This design was run with a modified .lib file in place of the original IHP SG13G2 PDK's. Gate delays, capacitances and power were changed (see the excerpt below), so these are not the results of the original IHP SG13G2. The PDK's .lef, .gds and wire RC files are unchanged.

===== config.mk =====
export PLATFORM = ihp-sg13g2
export DESIGN_NAME = inst_launcher
export DESIGN_NICKNAME = d
export VERILOG_FILES = /design/src/rtl/launch_pkg.sv /design/src/rtl/inst_launcher.sv
export SDC_FILE = /design/constraint.sdc
export NUM_CORES = 1
export LEC_CHECK = 0
export ABC_AREA = 1
export ABC_CLOCK_PERIOD_IN_PS = 1750
export BUFFER_PORTS_ARGS = -buffer_cell sg13g2_buf_4
export CAP_MARGIN = 10
export CORE_MARGIN = 20
export CORE_UTILIZATION = 45
export CTS_CLUSTER_DIAMETER = 60
export DETAILED_ROUTE_END_ITERATION = 6
export GPL_TIMING_DRIVEN = 0
export LIB_FILES = /design/modified/sg13g2_stdcell_typ_1p20V_25C.lib
export PLACE_DENSITY = 0.73
export RECOVER_POWER = 100
export REMOVE_ABC_BUFFERS = 1
export SLEW_MARGIN = 20
export SYNTH_ARGS = -nofsm -noshare
export SYNTH_HDL_FRONTEND = slang
export SYNTH_SLANG_ARGS = --single-unit

===== constraint.sdc =====
create_clock -name clk -period 1.75 [get_ports clk]
set_input_delay 0.175 -clock clk [delete_from_list [all_inputs] [get_ports clk]]
set_output_delay 0.175 -clock clk [all_outputs]
set_load 0.05 [all_outputs]

===== src/rtl/launch_pkg.sv =====
// launch_pkg
// Shared definitions for the instruction launcher and the PE instruction
// memory side: default instruction geometry and the launcher state encoding.
package launch_pkg;

    // Default instruction word width, program bank depth and PE id width.
    localparam int INST_WIDTH_DEF = 64;
    localparam int INST_WORD_DEF  = 32;
    localparam int ID_W_DEF       = 2;

    typedef enum logic [1:0] {
        IDLE   = 2'd0,
        STREAM = 2'd1,
        DRAIN  = 2'd2
    } launch_state_e;

endpackage


===== src/rtl/inst_launcher.sv =====
// inst_launcher
// Streams a program of len words from an upstream valid/ready source into
// the instruction memory of one target PE.
//
// Ports:
//   clk, rst_n        clock, asynchronous active-low reset
//   start_i           launch request (sampled in IDLE only)
//   tgt_id_i          target PE id for the launch
//   len_i             program length in words, legal range 1..INST_WORD
//   in_valid_i        upstream word valid
//   in_ready_o        upstream word ready (STREAM and no abort)
//   in_data_i         upstream word
//   abort_i           cancel the active launch (honoured in STREAM only)
//   valid_o           imem write strobe, same cycle as the accepted handshake
//   id_o              captured target id
//   w_switch_o        bank switch marker, set with the final word's strobe
//   data_o            registered write data (word accepted on previous edge)
//   busy_o            launch in progress (STREAM or DRAIN)
//   done_o            one-cycle completion pulse, high during DRAIN
//   err_o             one-cycle pulse after a start with an illegal length
module inst_launcher
    import launch_pkg::*;
#(
    parameter int INST_WIDTH = INST_WIDTH_DEF,
    parameter int INST_WORD  = INST_WORD_DEF,
    parameter int ID_W       = ID_W_DEF
) (
    input  logic                           clk,
    input  logic                           rst_n,
    input  logic                           start_i,
    input  logic [ID_W-1:0]                tgt_id_i,
    input  logic [$clog2(INST_WORD):0]     len_i,
    input  logic                           in_valid_i,
    output logic                           in_ready_o,
    input  logic [INST_WIDTH-1:0]          in_data_i,
    input  logic                           abort_i,
    output logic                           valid_o,
    output logic [ID_W-1:0]                id_o,
    output logic                           w_switch_o,
    output logic [INST_WIDTH-1:0]          data_o,
    output logic                           busy_o,
    output logic                           done_o,
    output logic                           err_o
);

    localparam int LEN_W = $clog2(INST_WORD) + 1;
    localparam logic [LEN_W-1:0] MAX_LEN = LEN_W'(INST_WORD);

    launch_state_e          state_q;
    logic [LEN_W-1:0]       cnt_q;
    logic [LEN_W-1:0]       cnt_d;
    logic [LEN_W-1:0]       len_q;
    logic [ID_W-1:0]        id_q;
    logic [INST_WIDTH-1:0]  data_q;
    logic                   done_q;
    logic                   err_q;

    logic                   accept;
    logic                   last_word;
    logic                   len_bad;

    // Abort blocks the handshake in the same cycle, so a word offered
    // together with abort_i is never accepted or written.
    assign in_ready_o = (state_q == STREAM) && !abort_i;
    assign accept     = in_valid_i && in_ready_o;
    assign last_word  = (cnt_q == len_q - 1'b1);
    assign cnt_d      = cnt_q + 1'b1;
    assign len_bad    = (len_i == '0) || (len_i > MAX_LEN);

    assign valid_o    = accept;
    assign id_o       = id_q;
    assign w_switch_o = accept && last_word;
    assign data_o     = data_q;
    assign busy_o     = (state_q != IDLE);
    assign done_o     = done_q;
    assign err_o      = err_q;

    always_ff @(posedge clk or negedge rst_n) begin
        if (!rst_n) begin
            state_q <= IDLE;
            cnt_q   <= '0;
            len_q   <= '0;
            id_q    <= '0;
            data_q  <= '0;
            done_q  <= 1'b0;
            err_q   <= 1'b0;
        end else begin
            done_q <= 1'b0;
            err_q  <= 1'b0;
            case (state_q)
                IDLE: begin
                    if (start_i) begin
                        if (len_bad) begin
                            err_q <= 1'b1;
                        end else begin
                            id_q    <= tgt_id_i;
                            len_q   <= len_i;
                            cnt_q   <= '0;
                            state_q <= STREAM;
                        end
                    end
                end
                STREAM: begin
                    if (abort_i) begin
                        state_q <= IDLE;
                    end else if (accept) begin
                        data_q <= in_data_i;
                        cnt_q  <= cnt_d;
                        // done_q rises with DRAIN so the pulse covers
                        // exactly the cycle data_o shows the last word.
                        if (last_word) begin
                            state_q <= DRAIN;
                            done_q  <= 1'b1;
                        end
                    end
                end
                DRAIN: begin
                    state_q <= IDLE;
                end
                default: begin
                    state_q <= IDLE;
                end
            endcase
        end
    end

endmodule


===== ihp-sg13g2_excerpts/config.mk =====
# Excerpt of ihp-sg13g2/config.mk
# The design's config.mk overrides what is set with ?=.
export DONT_USE_CELLS += \
sg13g2_lgcp_1 \
sg13g2_sighold \
sg13g2_slgcp_1 \
sg13g2_dfrbp_2
export MIN_ROUTING_LAYER    ?= Metal2
export MAX_ROUTING_LAYER    ?= Metal5

===== ihp-sg13g2_excerpts/tech.lef =====
# Excerpt of ihp-sg13g2/lef/sg13g2_tech.lef
LAYER Metal2
  TYPE ROUTING ;
  DIRECTION VERTICAL ;
  PITCH 0.48 ;
  WIDTH 0.20 ;
END Metal2
LAYER Metal3
  TYPE ROUTING ;
  DIRECTION HORIZONTAL ;
  PITCH 0.42 ;
  WIDTH 0.20 ;
END Metal3
LAYER Metal4
  TYPE ROUTING ;
  DIRECTION VERTICAL ;
  PITCH 0.48 ;
  WIDTH 0.20 ;
END Metal4
LAYER Metal5
  TYPE ROUTING ;
  DIRECTION HORIZONTAL ;
  PITCH 0.42 ;
  WIDTH 0.20 ;
END Metal5
# Excerpt of ihp-sg13g2/lef/sg13g2_stdcell.lef
SITE CoreSite
  CLASS CORE ;
  SIZE 0.48 BY 3.78 ;
END CoreSite

===== ihp-sg13g2_excerpts/setRC.tcl =====
# Excerpt of ihp-sg13g2/setRC.tcl
# kohm/um and pF/um, for estimates until the routed wires are extracted.
set_layer_rc -layer Metal2 -resistance 2.53519E-03 -capacitance 1.69121E-04
set_layer_rc -layer Metal3 -resistance 1.54329E-03 -capacitance 1.82832E-04
set_layer_rc -layer Metal4 -resistance 6.31424E-04 -capacitance 1.66454E-04
set_layer_rc -layer Metal5 -resistance 6.84051E-04 -capacitance 8.57431E-05
set_wire_rc -signal -resistance 2.07259E-03 -capacitance 1.73072E-04
set_wire_rc -clock -resistance 2.48603E-03 -capacitance 1.44812E-04

===== ihp-sg13g2_excerpts/modified/cells.lib =====
/* modified .lib: these are not the original PDK's values */
/* Excerpt of the modified library that the flow read. Cells: for some kinds of gate, the type with
   the most total area after synthesis of run 1. Some cells of the worst setup path after synthesis
   of run 1 are included. Some of that path's arcs have their delay table, with only the index
   points near the path's slews and loads. The other tables are samples, cut to their first index
   points. Everything else is left out. */
/* /design/modified/sg13g2_stdcell_typ_1p20V_25C.lib (modified) */
library (sg13g2_stdcell_typ_1p20V_25C) {
  delay_model : table_lookup;
  capacitive_load_unit (1,pf);
  leakage_power_unit : "1pW";
  time_unit : "1ns";
  voltage_unit : "1V";
  nom_voltage : 1.2;
  power_lut_template (POWER_7x7ds1) {
    variable_1 : input_transition_time;
    variable_2 : total_output_net_capacitance;
  }
  lu_table_template (TIMING_DELAY_7x7ds1) {
    variable_1 : input_net_transition;
    variable_2 : total_output_net_capacitance;
  }
  power_lut_template (passive_POWER_7x1ds1) {
    variable_1 : input_transition_time;
  }
  cell (sg13g2_a21oi_1) {
    area : 9.072;
    cell_leakage_power : 81.2787;
    pin (Y) {
      direction : "output";
      function : "!((A1*A2)+B1)";
      timing () {
        related_pin : "A1";
        timing_sense : negative_unate;
        timing_type : combinational;
        cell_rise (TIMING_DELAY_7x7ds1) {
          index_1 ("0.0186, 0.0966, 0.174");
          index_2 ("0.001, 0.0234");
          values ( \
            "0.0394046, 0.150111", \
            "0.0610242, 0.177376", \
            "0.0728587, 0.2003" \
          );
        }
      }
    }
    pin (A1) {
      direction : "input";
      capacitance : 0.00277281;
    }
    pin (A2) {
      direction : "input";
      capacitance : 0.00280553;
    }
    pin (B1) {
      direction : "input";
      capacitance : 0.00264803;
    }
  }
  cell (sg13g2_buf_2) {
    area : 9.072;
    cell_leakage_power : 130.712;
    pin (X) {
      direction : "output";
      function : "A";
      timing () {
        related_pin : "A";
        timing_sense : positive_unate;
        timing_type : combinational;
        cell_rise (TIMING_DELAY_7x7ds1) {
          index_1 ("0.0186, 0.0966, 0.174");
          index_2 ("0.001, 0.0468, 0.078");
          values ( \
            "0.045976, 0.103486, 0.139373", \
            "0.0766769, 0.135073, 0.170921", \
            "0.0965411, 0.156152, 0.192055" \
          );
        }
      }
    }
    pin (A) {
      direction : "input";
      capacitance : 0.00298596;
    }
  }
  cell (sg13g2_dfrbpq_1) {
    area : 48.9888;
    cell_leakage_power : 255.258;
    pin (Q) {
      direction : "output";
      function : "IQ";
      timing () {
        related_pin : "CLK";
        timing_sense : non_unate;
        timing_type : rising_edge;
        cell_fall (TIMING_DELAY_7x7ds1) {
          index_1 ("0.0186, 0.0966");
          index_2 ("0.001, 0.0234");
          values ( \
            "0.104914, 0.1422", \
            "0.130488, 0.16786" \
          );
        }
      }
    }
    pin (CLK) {
      direction : "input";
      capacitance : 0.00271429;
      internal_power () {
        rise_power (passive_POWER_7x1ds1) {
          index_1 ("0.0186, 0.0966, 0.174");
          values ( \
            "0.0115991, 0.0111935, 0.0112212" \
          );
        }
      }
    }
    pin (D) {
      direction : "input";
      capacitance : 0.00139123;
    }
    pin (RESET_B) {
      direction : "input";
      capacitance : 0.00498493;
    }
    ff (IQ,IQN) {
      clear : "RESET_B'";
      clocked_on : "CLK";
      next_state : "D";
    }
  }
  cell (sg13g2_inv_1) {
    area : 5.4432;
    cell_leakage_power : 37.1719;
    pin (Y) {
      direction : "output";
      function : "!(A)";
      timing () {
        related_pin : "A";
        timing_sense : negative_unate;
        timing_type : combinational;
        cell_rise (TIMING_DELAY_7x7ds1) {
          index_1 ("0.0186, 0.0966");
          index_2 ("0.001, 0.0234, 0.039");
          values ( \
            "0.0261172, 0.107819, 0.162734", \
            "0.0505884, 0.161771, 0.218874" \
          );
        }
      }
    }
    pin (A) {
      direction : "input";
      capacitance : 0.0025807;
    }
  }
  cell (sg13g2_mux2_1) {
    area : 18.144;
    cell_leakage_power : 128.096;
    pin (X) {
      direction : "output";
      function : "(!S*A0)+(S*A1)";
      timing () {
        related_pin : "A0";
        timing_sense : positive_unate;
        timing_type : combinational;
        cell_rise (TIMING_DELAY_7x7ds1) {
          index_1 ("0.0186, 0.0966, 0.174");
          index_2 ("0.001, 0.0234, 0.039");
          values ( \
            "0.0629876, 0.119291, 0.154682", \
            "0.0913016, 0.14787, 0.183338", \
            "0.110569, 0.16785, 0.203431" \
          );
        }
      }
      internal_power () {
        related_pin : "S";
        rise_power (POWER_7x7ds1) {
          index_1 ("0.0186, 0.0966, 0.174");
          index_2 ("0.001, 0.0234");
          values ( \
            "0.00608144, 0.00633644", \
            "0.00602024, 0.00626231", \
            "0.00599933, 0.00619397" \
          );
        }
      }
    }
    pin (A0) {
      direction : "input";
      capacitance : 0.0025303;
    }
    pin (A1) {
      direction : "input";
      capacitance : 0.002625;
    }
    pin (S) {
      direction : "input";
      capacitance : 0.00459578;
    }
  }
  cell (sg13g2_nand2_1) {
    area : 7.2576;
    cell_leakage_power : 60.1217;
    pin (Y) {
      direction : "output";
      function : "!(A*B)";
      timing () {
        related_pin : "A";
        timing_sense : negative_unate;
        timing_type : combinational;
        cell_rise (TIMING_DELAY_7x7ds1) {
          index_1 ("0.0186, 0.0966");
          index_2 ("0.001, 0.0234");
          values ( \
            "0.0215821, 0.0825173", \
            "0.0415203, 0.123037" \
          );
        }
        cell_fall (TIMING_DELAY_7x7ds1) {
          index_1 ("0.0186, 0.0966");
          index_2 ("0.001, 0.0234, 0.039");
          values ( \
            "0.0286418, 0.117935, 0.178489", \
            "0.0502846, 0.157319, 0.218668" \
          );
        }
      }
      timing () {
        related_pin : "B";
        timing_sense : negative_unate;
        timing_type : combinational;
        cell_fall (TIMING_DELAY_7x7ds1) {
          index_1 ("0.0186, 0.0966, 0.174");
          index_2 ("0.001, 0.0234");
          values ( \
            "0.0333079, 0.121766", \
            "0.0567097, 0.156807", \
            "0.0702726, 0.186541" \
          );
        }
      }
      internal_power () {
        related_pin : "B";
        rise_power (POWER_7x7ds1) {
          index_1 ("0.0186, 0.0966, 0.174");
          index_2 ("0.001, 0.0234, 0.039");
          values ( \
            "0.0015537, 0.00167122, 0.00165156", \
            "0.00143219, 0.00156279, 0.00156693", \
            "0.00152486, 0.00151367, 0.00154323" \
          );
        }
      }
    }
    pin (A) {
      direction : "input";
      capacitance : 0.00288593;
    }
    pin (B) {
      direction : "input";
      capacitance : 0.00297812;
    }
  }
  cell (sg13g2_nand3_1) {
    area : 9.072;
    pin (Y) {
      direction : "output";
      function : "!(A*B*C)";
      timing () {
        related_pin : "A";
        timing_sense : negative_unate;
        timing_type : combinational;
        cell_fall (TIMING_DELAY_7x7ds1) {
          index_1 ("0.0186, 0.0966");
          index_2 ("0.001, 0.0234");
          values ( \
            "0.0417331, 0.171231", \
            "0.0659496, 0.206227" \
          );
        }
      }
    }
    pin (A) {
      direction : "input";
      capacitance : 0.00287977;
    }
    pin (B) {
      direction : "input";
      capacitance : 0.00300949;
    }
    pin (C) {
      direction : "input";
      capacitance : 0.00297917;
    }
  }
  cell (sg13g2_nor2_1) {
    area : 7.2576;
    cell_leakage_power : 68.8265;
    pin (Y) {
      direction : "output";
      function : "!(A+B)";
      timing () {
        related_pin : "A";
        timing_sense : negative_unate;
        timing_type : combinational;
        cell_rise (TIMING_DELAY_7x7ds1) {
          index_1 ("0.0186, 0.0966");
          index_2 ("0.001, 0.0234");
          values ( \
            "0.04027, 0.166", \
            "0.0629862, 0.195878" \
          );
        }
      }
    }
    pin (A) {
      direction : "input";
      capacitance : 0.00276702;
    }
    pin (B) {
      direction : "input";
      capacitance : 0.00265634;
    }
  }
  cell (sg13g2_nor3_1) {
    area : 9.072;
    pin (Y) {
      direction : "output";
      function : "!(A+B+C)";
      timing () {
        related_pin : "C";
        timing_sense : negative_unate;
        timing_type : combinational;
        cell_rise (TIMING_DELAY_7x7ds1) {
          index_1 ("0.0186, 0.0966, 0.174");
          index_2 ("0.039, 0.0648, 0.108");
          values ( \
            "0.376816, 0.593354, 0.955582", \
            "0.405571, 0.622703, 0.986323", \
            "0.434385, 0.651732, 1.01453" \
          );
        }
      }
    }
    pin (A) {
      direction : "input";
      capacitance : 0.00273999;
    }
    pin (B) {
      direction : "input";
      capacitance : 0.00275026;
    }
    pin (C) {
      direction : "input";
      capacitance : 0.00263787;
    }
  }
  cell (sg13g2_o21ai_1) {
    area : 9.072;
    cell_leakage_power : 62.0536;
    pin (Y) {
      direction : "output";
      function : "!((A1+A2)*B1)";
      timing () {
        related_pin : "A1";
        timing_sense : negative_unate;
        timing_type : combinational;
        cell_rise (TIMING_DELAY_7x7ds1) {
          index_1 ("0.0186, 0.0966, 0.174");
          index_2 ("0.001, 0.0234, 0.039");
          values ( \
            "0.0487943, 0.163248, 0.241618", \
            "0.0696043, 0.186903, 0.265481", \
            "0.0831353, 0.207148, 0.286013" \
          );
        }
      }
    }
    pin (A1) {
      direction : "input";
      capacitance : 0.0032704;
    }
    pin (A2) {
      direction : "input";
      capacitance : 0.00324038;
    }
    pin (B1) {
      direction : "input";
      capacitance : 0.00311334;
    }
  }
  cell (sg13g2_xor2_1) {
    area : 14.5152;
    cell_leakage_power : 90.5603;
    pin (X) {
      direction : "output";
      function : "(A^B)";
      timing () {
        related_pin : "A";
        timing_sense : non_unate;
        timing_type : combinational;
        cell_rise (TIMING_DELAY_7x7ds1) {
          index_1 ("0.0186, 0.0966, 0.174");
          index_2 ("0.001, 0.0234");
          values ( \
            "0.0581389, 0.18876", \
            "0.0864662, 0.221529", \
            "0.103801, 0.249114" \
          );
        }
      }
    }
    pin (A) {
      direction : "input";
      capacitance : 0.00540055;
    }
    pin (B) {
      direction : "input";
      capacitance : 0.00482747;
    }
  }
}

The following results are with the modified .lib, not the original.
Yosys cells after proc, flatten, opt, wreduce, memory -nomap -nowiden
Cells that the tools add are included.
- register bits: 82
- output and inout port bits: 72
- reduce and logical (&&, ||, !) cells: 13
- equality and inequality tests: 8
- mux-type cells: 18
- add/subtract/negate cells: 2
- bitwise operators: 2
- order comparisons: 1
- operator list (cell ; count):
    $mux W6 ; 4
    $pmux W6 S2 ; 1
    $mux W2 ; 5
    $ne A2 B2 Y1 const B ; 4
    $mux W1 ; 7
    $add A6 B1 Y6 const B ; 1
    $eq A6 B6 Y1 ; 1
    $gt A6 B6 Y1 const B ; 1
    $logic_not A6 Y1 ; 1
    $ne A3 B3 Y1 const B ; 2
    $reduce_and A3 Y1 ; 2
    $sub A6 B1 Y6 const B ; 1
    $reduce_and A5 Y1 ; 1
    $pmux W2 S2 ; 1
    $reduce_and A4 Y1 ; 1
    $reduce_bool A2 Y1 ; 2
    $logic_and A1 B1 Y1 ; 3
    $eq A2 B1 Y1 const B ; 1
    $logic_not A2 Y1 ; 1
    $not A1 Y1 ; 2
    $logic_not A1 Y1 ; 1
    $logic_or A1 B1 Y1 ; 1

Longest topological paths before layout
Gate-level depths: netlist of run 1.
- depth in word-level cells: 6
- mapped depth: 9
- mapped depth without buffers: 9

Worst setup path before layout of run 1
OpenSTA, ideal clock, no wires.
- path kind: register to register
- start: register len_q[1]
- end: register done_q, in the netlist done_o
- setup slack: 527 ps
- library setup time: 202 ps
- buffers on the path: 0
- arrival time: 1021 ps
- required time: 1548 ps
- cell stages (with the launch flop): 8
- path through: dfrbpq_1 > nor2_1 > nand3_1 > nand2_1 > nand2_1 > nand2_1 > nand2_1 > nor3_1
- word-level cells in the longest chain between the ends: 6
- RTL lines (element ; line ; text):
    from (decl) ; inst_launcher.sv:52 ; logic [LEN_W-1:0] len_q;
    from (signal assigned) ; inst_launcher.sv:97 ; len_q <= len_i;
    $sub A6 B1 Y6 ; inst_launcher.sv:66 ; assign last_word = (cnt_q == len_q - 1'b1);
    $eq A6 B6 Y1 ; inst_launcher.sv:66 ;
    $mux W1 ; inst_launcher.sv:111 ; if (last_word) begin
    $mux W1 ; inst_launcher.sv:106 ; end else if (accept) begin
    $mux W1 ; inst_launcher.sv:104 ; if (abort_i) begin
    $mux W1 ; inst_launcher.sv:90 ; case (state_q)
    to (signal assigned) ; inst_launcher.sv:85 ; done_q <= 1'b0;
    to (signal assigned) ; inst_launcher.sv:88 ; done_q <= 1'b0;
    to (signal assigned) ; inst_launcher.sv:113 ; done_q <= 1'b1;
    to (decl) ; inst_launcher.sv:55 ; logic done_q;
Every way passes these cells.
A chain may end at the register's enable or synchronous reset.

Final worst setup path of run 1
- start: register state_q[0]
- end: register cnt_q[2]
- word-level cells in the longest chain between the ends: 5
- elaborated cells on any way between the ends: 11
- RTL lines (element ; line ; text):
    from (decl) ; inst_launcher.sv:49 ; launch_state_e state_q;
    from (signal assigned) ; inst_launcher.sv:80 ; state_q <= IDLE;
    from (signal assigned) ; inst_launcher.sv:99 ; state_q <= STREAM;
    from (signal assigned) ; inst_launcher.sv:105 ; state_q <= IDLE;
    $eq A2 B1 Y1 ; inst_launcher.sv:64, inst_launcher.sv:90 ;
    $logic_and A1 B1 Y1 ; inst_launcher.sv:64 ; assign in_ready_o = (state_q == STREAM) && !abort_i;
    $logic_and A1 B1 Y1 ; inst_launcher.sv:65 ; assign accept = in_valid_i && in_ready_o;
    $ne A2 B2 Y1 (no source line) ; -- ;
    $reduce_and A5 Y1 (no source line) ; -- ;
    to (signal assigned) ; inst_launcher.sv:108 ; cnt_q <= cnt_d;
    to (decl) ; inst_launcher.sv:50 ; logic [LEN_W-1:0] cnt_q;
Parallel ways exist; a longest one is shown, timed or not.

Cells and area after synthesis of run 1, for the excerpt's cell types
- cells by type (cell ; count ; area of all instances (um^2)):
    dfrbpq_1 ; 82 ; 4017.1
    mux2_1 ; 67 ; 1215.6
    nand2_1 ; 28 ; 203.2
    o21ai_1 ; 19 ; 172.4
    inv_1 ; 21 ; 114.3
    nor2_1 ; 13 ; 94.3
    buf_2 ; 7 ; 63.5
    a21oi_1 ; 6 ; 54.4
    nor3_1 ; 4 ; 36.3
    xor2_1 ; 2 ; 29.0
    nand3_1 ; 3 ; 27.2
    other types (7) ; 9 ; 99.8
    all cells ; 261 ; 6127.2

Cell delays on the worst setup path before layout of run 1
OpenSTA, ideal clock, no wires.
- path kind: register to register
- clock arrival at the launching flip-flop: 0.0000 ns
- arc by arc (cell ; timing arc ; edges ; input transition (ns) ; load capacitance (pF) ; arc delay (ns)):
    dfrbpq_1 ; CLK to Q ; rise to fall ; 0.0000 ; 0.0180 ; 0.1271
    nor2_1 ; A to Y ; fall to rise ; 0.0430 ; 0.0058 ; 0.0750
    nand3_1 ; A to Y ; rise to fall ; 0.0657 ; 0.0119 ; 0.1224
    nand2_1 ; B to Y ; fall to rise ; 0.1189 ; 0.0029 ; 0.0605
    nand2_1 ; A to Y ; rise to fall ; 0.0428 ; 0.0028 ; 0.0432
    nand2_1 ; A to Y ; fall to rise ; 0.0318 ; 0.0031 ; 0.0310
    nand2_1 ; B to Y ; rise to fall ; 0.0310 ; 0.0082 ; 0.0660
    nor3_1 ; C to Y ; fall to rise ; 0.0587 ; 0.0514 ; 0.4957
- arrival time: 1.0209 ns
- required time: 1.5483 ns
- setup slack: 0.5274 ns

The following results are with the modified .lib, not the original.
==> out/metrics.yaml, run 1 <==
sta:
  achievable-frequency_mhz: 674
  max-slew-margin-rel_pct: 91.5
  layout_min_cycle_time_ns: 1.48
  setup_total_negative_slack_ns: 0
  final_max_slew_viol_count: 0
  finalHoldViolations: 0
  fin_worst_skew_ns: 0.00382
  pins_over_their_fanout_limit: 1
  final-setup-viol-count: 0
  finalCritPeriodShare_pct: 84.8
  setup_repair_after_global_routing_missed_its_margin: "no"
  worst_pin_slew_ns: 0.212
critical_path:
  setup.worst_path.end_class: "flip-flop"
  cp_data_required_time_ns: 1.93
  timing_worst_setup_path_type: "flip-flop to flip-flop"
  worstRegToRegCells: 11
  critical_path.max_fanout: 8
  regToRegSetupSlack_ns: 0.27
  crit_path_cell_trace: "nor2b_2 -> nand2b_1 -> nor2_2 -> buf_1 -> buf_1 -> buf_1 -> inv_1 -> a22oi_1 -> buf_1 -> nand2_1 -> o21ai_1"
  critical_path_cell_with_the_highest_stage_delay: "sg13g2_buf_1"
  crit_arrival_ns: 1.67
  path_common_cell: "sg13g2_buf_1"
  critical-path-max-stage-delay_ns: 0.17
  cp-start-kind: "flip-flop"
placed_design:
  dp_hpwl_mm: 11.6
  io_buffer_count: 148
  gp_routability_congestion: 0.515
power_and_ir_drop:
  switching_pwr_w: 0.00206
  comb_power_share_pct: 27.1
  power.leakage_nw: 301
  irDropWorstVdd_v: 0.00858
  power.density_mw_per_mm2: 770
  clkPwrFrac_pct: 15.4
  internal_power_w: 0.00441
  netSwitchingFraction_pct: 31.9
  power.sequential.fraction_pct: 57.5
routing:
  vias_per_cell: 5.35
  drc: 0
  drt-wirelength-per-cell_microns: 29.9
  detailedRoute.firstPassIterationCount: 4
  drt_first_iter_violations: 66
  route.final.wire_length_mm: 13.8
  routed-via-count: 2471
  route.antenna.remaining_nets: 0
logic_synthesis:
  postSynthAreaPerCell_sq_um: 23.5
  yosys_warnings: 1
  yosysSeqAreaShare_pct: 65.6
  synthesized_area_sq_mm: 0.00613
  syn_inst: 261
  netlist-cell-type-count: 18
  ff_latch_count_synth: 82
clock_network:
  clock_net_sink_count: 82
  cts_tree: "built"
  post-cts-setup-buffers: 0
  clock_buffers_created_by_tritoncts: 17
  cts_buffer_depth: 2
  clkTransAtPathRegs_ns: 0.03
  cts.repair.resized: 0
  cts_hold_buffers: 0
  clock-root-buffer: "sg13g2_buf_4"
  htree_num_levels: 4
  worstSkewPairLatency_ns: 0.28
status:
  failed_checks: "fanout limit"
  run_status: "complete, but fails checks"
floorplanning:
  die-width_microns: 157
  well_tap_count: 0
  floorplan.initialDensity_pct: 46.5
  fp.dieArea_sq_mm: 0.0246
  core_sq_mm: 0.0132
  fp-row-count: 30
  floorplan.die.height_microns: 157
  boundaryPins: 149
cells_and_area:
  fillers: 648
  num_antenna_cells: 0
  area.growth.synth_to_final_pct: 37.3
  finalNetCount: 527
  layout_commonest_cell: "sg13g2_buf_1"
  drive_gt1_share_pct: 23.4
  post-route-util_pct: 63.8
  layout_common_cells: "sg13g2_buf_1 (103), sg13g2_dfrbpq_1 (82), sg13g2_buf_4 (76)"
global_route:
  global_route.usage.total_pct: 7.65
  global_route.overflow_total: 0
  vias_in_the_first_global_route: 2777
  number_of_antenna_violations_at_the_first_check_in_global_routing: 0
  pin_count_of_the_biggest_net_entering_global_routing: 17
  wire_length_of_the_first_global_routing_pass_mm: 20.4
flow_run:
  drv_cap: 0
min_path:
  min_path_cells: 3
  timing.hold.worst.class: "input port to flip-flop"
[sequential cells by signal (all words and copies together), names as in the netlist]
register and cells:
state_q 2, cnt_q 6, len_q 6, data_o 64, done_o 1, id_o 2, err_o 1
[metal layers]
layer   global-route usage, %  routed length (microns)  up-vias  part of all wire (%)
Metal1                      -                        -     1338                     -
Metal3                   13.4                     6750       12                    49
Metal4                      0                       52        0                  0.38
Metal5                      0                        0        -                     0
Metal2                   17.7                     7010     1121                    51
[worst paths after layout]
kind                                     endpoint                   start
setup / recovery             cnt_q[2]$_DFFE_PN0P_  state_q[0]$_DFFE_PN0P_
hold / removal               len_q[3]$_DFFE_PN0P_                len_i[3]
setup reg to reg             cnt_q[2]$_DFFE_PN0P_  state_q[0]$_DFFE_PN0P_
hold reg to reg            data_o[29]$_DFFE_PN0P_  data_o[29]$_DFFE_PN0P_
max in group asynchronous  data_o[48]$_DFFE_PN0P_                   rst_n
min in group asynchronous    len_q[4]$_DFFE_PN0P_                   rst_n
[area by class of cell]
class,instances,area (sq um),share of cell area (%)
Inverter,21,114,1.36
Timing Repair Buffer,179,1850,22.0
Multi-Input combinational cell,149,1910,22.7
Clock buffer,31,519,6.17
Sequential cell,82,4020,47.8
[cells in the mapped netlist]
library cell,n,area [sq um]
sg13g2_a21oi_1,6,54.4
sg13g2_a22oi_1,1,10.8
sg13g2_buf_1,2,14.5
sg13g2_buf_2,7,63.5
sg13g2_dfrbpq_1,82,4020
sg13g2_inv_1,21,114
sg13g2_mux2_1,67,1220
sg13g2_nand2_1,28,203
sg13g2_nand2b_2,1,14.5
sg13g2_nand3_1,3,27.2
sg13g2_nand4_1,1,10.9
sg13g2_nor2_1,13,94.3
sg13g2_nor2_2,2,21.8
sg13g2_nor2b_2,1,12.7
sg13g2_nor3_1,4,36.3
sg13g2_o21ai_1,19,172
sg13g2_xnor2_1,1,14.5
sg13g2_xor2_1,2,29.0
[worst max-delay path: cells and delay by family (launching register included)]
kind,cells,cell delay [ns]
simple gates,4,0.42
compound gates,2,0.20
flops,1,0.12
buf+inv,5,0.65
[through the flow]
| stage | setup slack (ns) | hold WS [ns] | instances | cell area, sq um | total power, W |
|---|---|---|---|---|---|
| 3_3_place_gp | -0.586 | 0.221 | 400 | 8200 | 0.00573 |
| 5_1_grt | 0.0829 | 0.0202 | 462 | 8410 | 0.00671 |
| 3_5_place_dp | 0.293 | 0.222 | 431 | 8420 | 0.00577 |
| 2_1_floorplan | -0.224 | 0.208 | 252 | 6050 | 0.00500 |
| 4_1_cts | 0.288 | 0.0256 | 462 | 8940 | 0.00678 |
| 6_report | 0.267 | 0.0339 | 462 | 8410 | 0.00647 |
[power by group through the flow]
stage / clock network (W) / logic [W] / registers [W]
2_1_floorplan: 0 / 0.000364 / 0.00464
3_3_place_gp: 0 / 0.00198 / 0.00375
3_5_place_dp: 0 / 0.00198 / 0.00378
4_1_cts: 0.00101 / 0.00200 / 0.00377
5_1_grt: 0.00108 / 0.00186 / 0.00377
6_report: 0.000998 / 0.00175 / 0.00372
[kinds of logic (layout without fill, tap and decap cells)]
family | count (synthesis) | count (layout) | synth area share [%]
DFF | 82 | 82 | 65.6
muxes | 67 | 67 | 19.8
and+or+nand+nor | 53 | 53 | 6.87
buffers and inverters | 30 | 231 | 3.14
AOI/OAI and AO/OA | 26 | 26 | 3.88
xor gates and xnor gates | 3 | 3 | 0.711
No activity file was read; power rests on OpenSTA's default activity.
==> run 2: changes to the inputs <==
--- a/config.mk
+++ b/config.mk
@@ -6,7 +6,7 @@
 export NUM_CORES = 1
 export LEC_CHECK = 0
 export ABC_AREA = 1
-export ABC_CLOCK_PERIOD_IN_PS = 1750
+export ABC_CLOCK_PERIOD_IN_PS = 1490
 export BUFFER_PORTS_ARGS = -buffer_cell sg13g2_buf_4
 export CAP_MARGIN = 10
 export CORE_MARGIN = 20
==> constraint.sdc (replaced) <==
create_clock -name clk -period 1.49 [get_ports clk]
set_input_delay 0.149 -clock clk [delete_from_list [all_inputs] [get_ports clk]]
set_output_delay 0.149 -clock clk [all_outputs]
set_load 0.05 [all_outputs]
The following results are with the modified .lib, not the original.
==> run 2 against run 1 <==
Effect of this change:
- the run still ends with fanout limit unresolved
- critical endpoint is now w_switch_o
- wire length grew 1.2%
- total power up 18%
- sequential cell count unchanged
- final area grew 2.7%
- sequential power is 17% higher
- largest power group unchanged
- clock power is 17% higher
- via count grew 2.6%
- setup slack worse by 0.15 ns
- highest routed layer unchanged
==> out/metrics.yaml, run 2 (synthesis results as in run 1) <==
routing:
  route.final.wire_length_mm: 14.0  # was 13.8 mm
  detailedRoute.firstPassIterationCount: 4  # unchanged
  drt-wirelength-per-cell_microns: 29.4  # was 29.9 microns
  drt_first_iter_violations: 71  # was 66
  vias_per_cell: 5.34  # was 5.35
  drc: 0  # unchanged
  routed-via-count: 2536  # was 2,471
  route.antenna.remaining_nets: 0  # unchanged
min_path:
  timing.hold.worst.class: "input port to flip-flop"  # unchanged
sta:
  final_max_slew_viol_count: 0  # unchanged
  worst_pin_slew_ns: 0.212  # unchanged
  final-setup-viol-count: 0  # unchanged
  achievable-frequency_mhz: 729
  layout_min_cycle_time_ns: 1.37
  fin_worst_skew_ns: 0.00394  # was 0.00382 ns
  max-slew-margin-rel_pct: 91.5  # unchanged
  pins_over_their_fanout_limit: 1  # unchanged
  setup_repair_after_global_routing_missed_its_margin: "no"  # unchanged
  finalCritPeriodShare_pct: 92.1
  setup_total_negative_slack_ns: 0  # unchanged
  post-route-worst-setup-slack_ns: 0.118  # was 0.267 ns
  finalHoldViolations: 0  # unchanged
cells_and_area:
  largest_register_ff_count: 64  # unchanged
  num_antenna_cells: 0  # unchanged
  layout_common_cells: "sg13g2_buf_1 (99), sg13g2_dfrbpq_1 (82), sg13g2_buf_4 (75)"  # was sg13g2_buf_1 (103), sg13g2_dfrbpq_1 (82), sg13g2_buf_4 (76)
  final_standard_cell_count_with_taps_included_and_fillers_excluded: 475  # was 462
  post-route-util_pct: 65.6  # was 63.8%
  area.growth.synth_to_final_pct: 40.9  # was 37.3%
  layout_commonest_cell: "sg13g2_buf_1"  # unchanged
  drive_gt1_share_pct: 23.6  # was 23.4%
  finalNetCount: 540  # was 527
floorplanning:
  fp-row-count: 30  # unchanged
  well_tap_count: 0  # unchanged
  fp.dieArea_sq_mm: 0.0246  # unchanged
  core_sq_mm: 0.0132  # unchanged
  floorplan.initialDensity_pct: 46.5  # unchanged
  floorplan.die.height_microns: 157  # unchanged
  die-width_microns: 157  # unchanged
  boundaryPins: 149  # unchanged
critical_path:
  critical_path.max_fanout: 5  # was 8
  cp-start-kind: "flip-flop"  # unchanged
  cp_data_required_time_ns: 1.34  # was 1.93 ns
  crit_arrival_ns: 1.22  # was 1.67 ns
  setup.worst_path.end_class: "primary output"  # was flip-flop
  timing_worst_setup_path_type: "flip-flop to primary output"  # was flip-flop to flip-flop
  regToRegSetupSlack_ns: 0.16  # was 0.27 ns
clock_network:
  cts_buffer_depth: 2  # unchanged
  cts_tree: "built"  # unchanged
  worstSkewPairLatency_ns: 0.28  # about the same
  clock-root-buffer: "sg13g2_buf_4"  # unchanged
  clock_buffers_created_by_tritoncts: 17  # unchanged
  clock_net_sink_count: 82  # unchanged
  htree_num_levels: 4  # unchanged
  clkTransAtPathRegs_ns: 0.03  # about the same
global_route:
  wire_length_of_the_first_global_routing_pass_mm: 20.5  # was 20.4 mm
  pin_count_of_the_biggest_net_entering_global_routing: 17  # unchanged
  global_route.overflow_total: 0  # unchanged
  global_route.usage.total_pct: 7.69  # was 7.65%
  number_of_antenna_violations_at_the_first_check_in_global_routing: 0  # unchanged
  vias_in_the_first_global_route: 2779  # was 2,777
status:
  failed_checks: "fanout limit"  # unchanged
  run_status: "complete, but fails checks"  # unchanged
placed_design:
  placed_cells: 431  # unchanged
  dp_hpwl_mm: 11.6  # unchanged
  io_buffer_count: 148  # unchanged
  gp_routability_congestion: 0.515  # unchanged
  detailedPlace.worstSlack_ns: 0.0331  # was 0.293 ns
power_and_ir_drop:
  power.density_mw_per_mm2: 883  # was 770 mW/mm^2
  power.leakage_nw: 291  # was 301 nW
  irDropWorstVdd_v: 0.00909  # was 0.00858 V
  power_w: 0.00762  # was 0.00647 W
flow_run:
  drv_cap: 0  # unchanged
-- run 2: final timing paths --
kind	startpoint	depth (start not counted)	to
max reg2reg	state_q[0]$_DFFE_PN0P_	11	cnt_q[2]$_DFFE_PN0P_
max	len_q[1]$_DFFE_PN0P_	8	w_switch_o
min	len_i[0]	3	len_q[0]$_DFFE_PN0P_
min in group asynchronous	rst_n	2	len_q[4]$_DFFE_PN0P_
min reg2reg	data_o[34]$_DFFE_PN0P_	1	data_o[34]$_DFFE_PN0P_
max in group asynchronous	rst_n	5	data_o[48]$_DFFE_PN0P_
-- run 2: final cells by class --
type / instances / area [sq um]
timing repair buffer: 192 / 2070
sequential: 82 / 4020
inverter: 21 / 114
clock buffer: 31 / 519
fill: 632 / 4540
multi-input combinational: 149 / 1910
-- run 2: what timing repair did --
action	4_1_cts	5_1_grt
setup endpoints to repair	0	4
resized for setup	0	2
hold buffers	2	11
setup buffers	0	0
hold endpoints to repair	2	11
-- run 2: stage by stage --
| step | cell area (sq um) | hold WS (ns) |
|---|---|---|
| 6_report | 8630 | 0.0104 |
| 5_1_grt | 8630 | 0.000487 |
| 4_1_cts | 8970 | 0.00173 |
| 3_5_place_dp | 8420 | 0.222 |
| 3_3_place_gp | 8200 | 0.221 |
| 2_1_floorplan | 6050 | 0.208 |
-- run 2: routing by layer --
metal	up-vias	global-route usage, %	wire [microns]	part of all wire [%]
Metal2	1155	17.9	7110	51
Metal1	1365	-	-	-
Metal5	-	0	0	0
Metal3	16	13.3	6790	49
Metal4	0	0	73	0.52
-- run 2: critical path, stage by stage, from the launching register on --
cell and delay [ns]:
sg13g2_dfrbpq_1 0.15, sg13g2_nor2_1 0.09, sg13g2_nand3_1 0.16, sg13g2_nand2_1 0.07
sg13g2_nand2_1 0.05, sg13g2_nand2_1 0.04, sg13g2_nand2_1 0.09, sg13g2_nor3_1 0.14
sg13g2_buf_2 0.16
-- run 2: power breakdown --
group	total, W	internal, W	switching (W)
Clock	0.00117	0.000581	0.000590
Sequential	0.00437	0.00414	0.000232
Combinational	0.00208	0.000471	0.00161
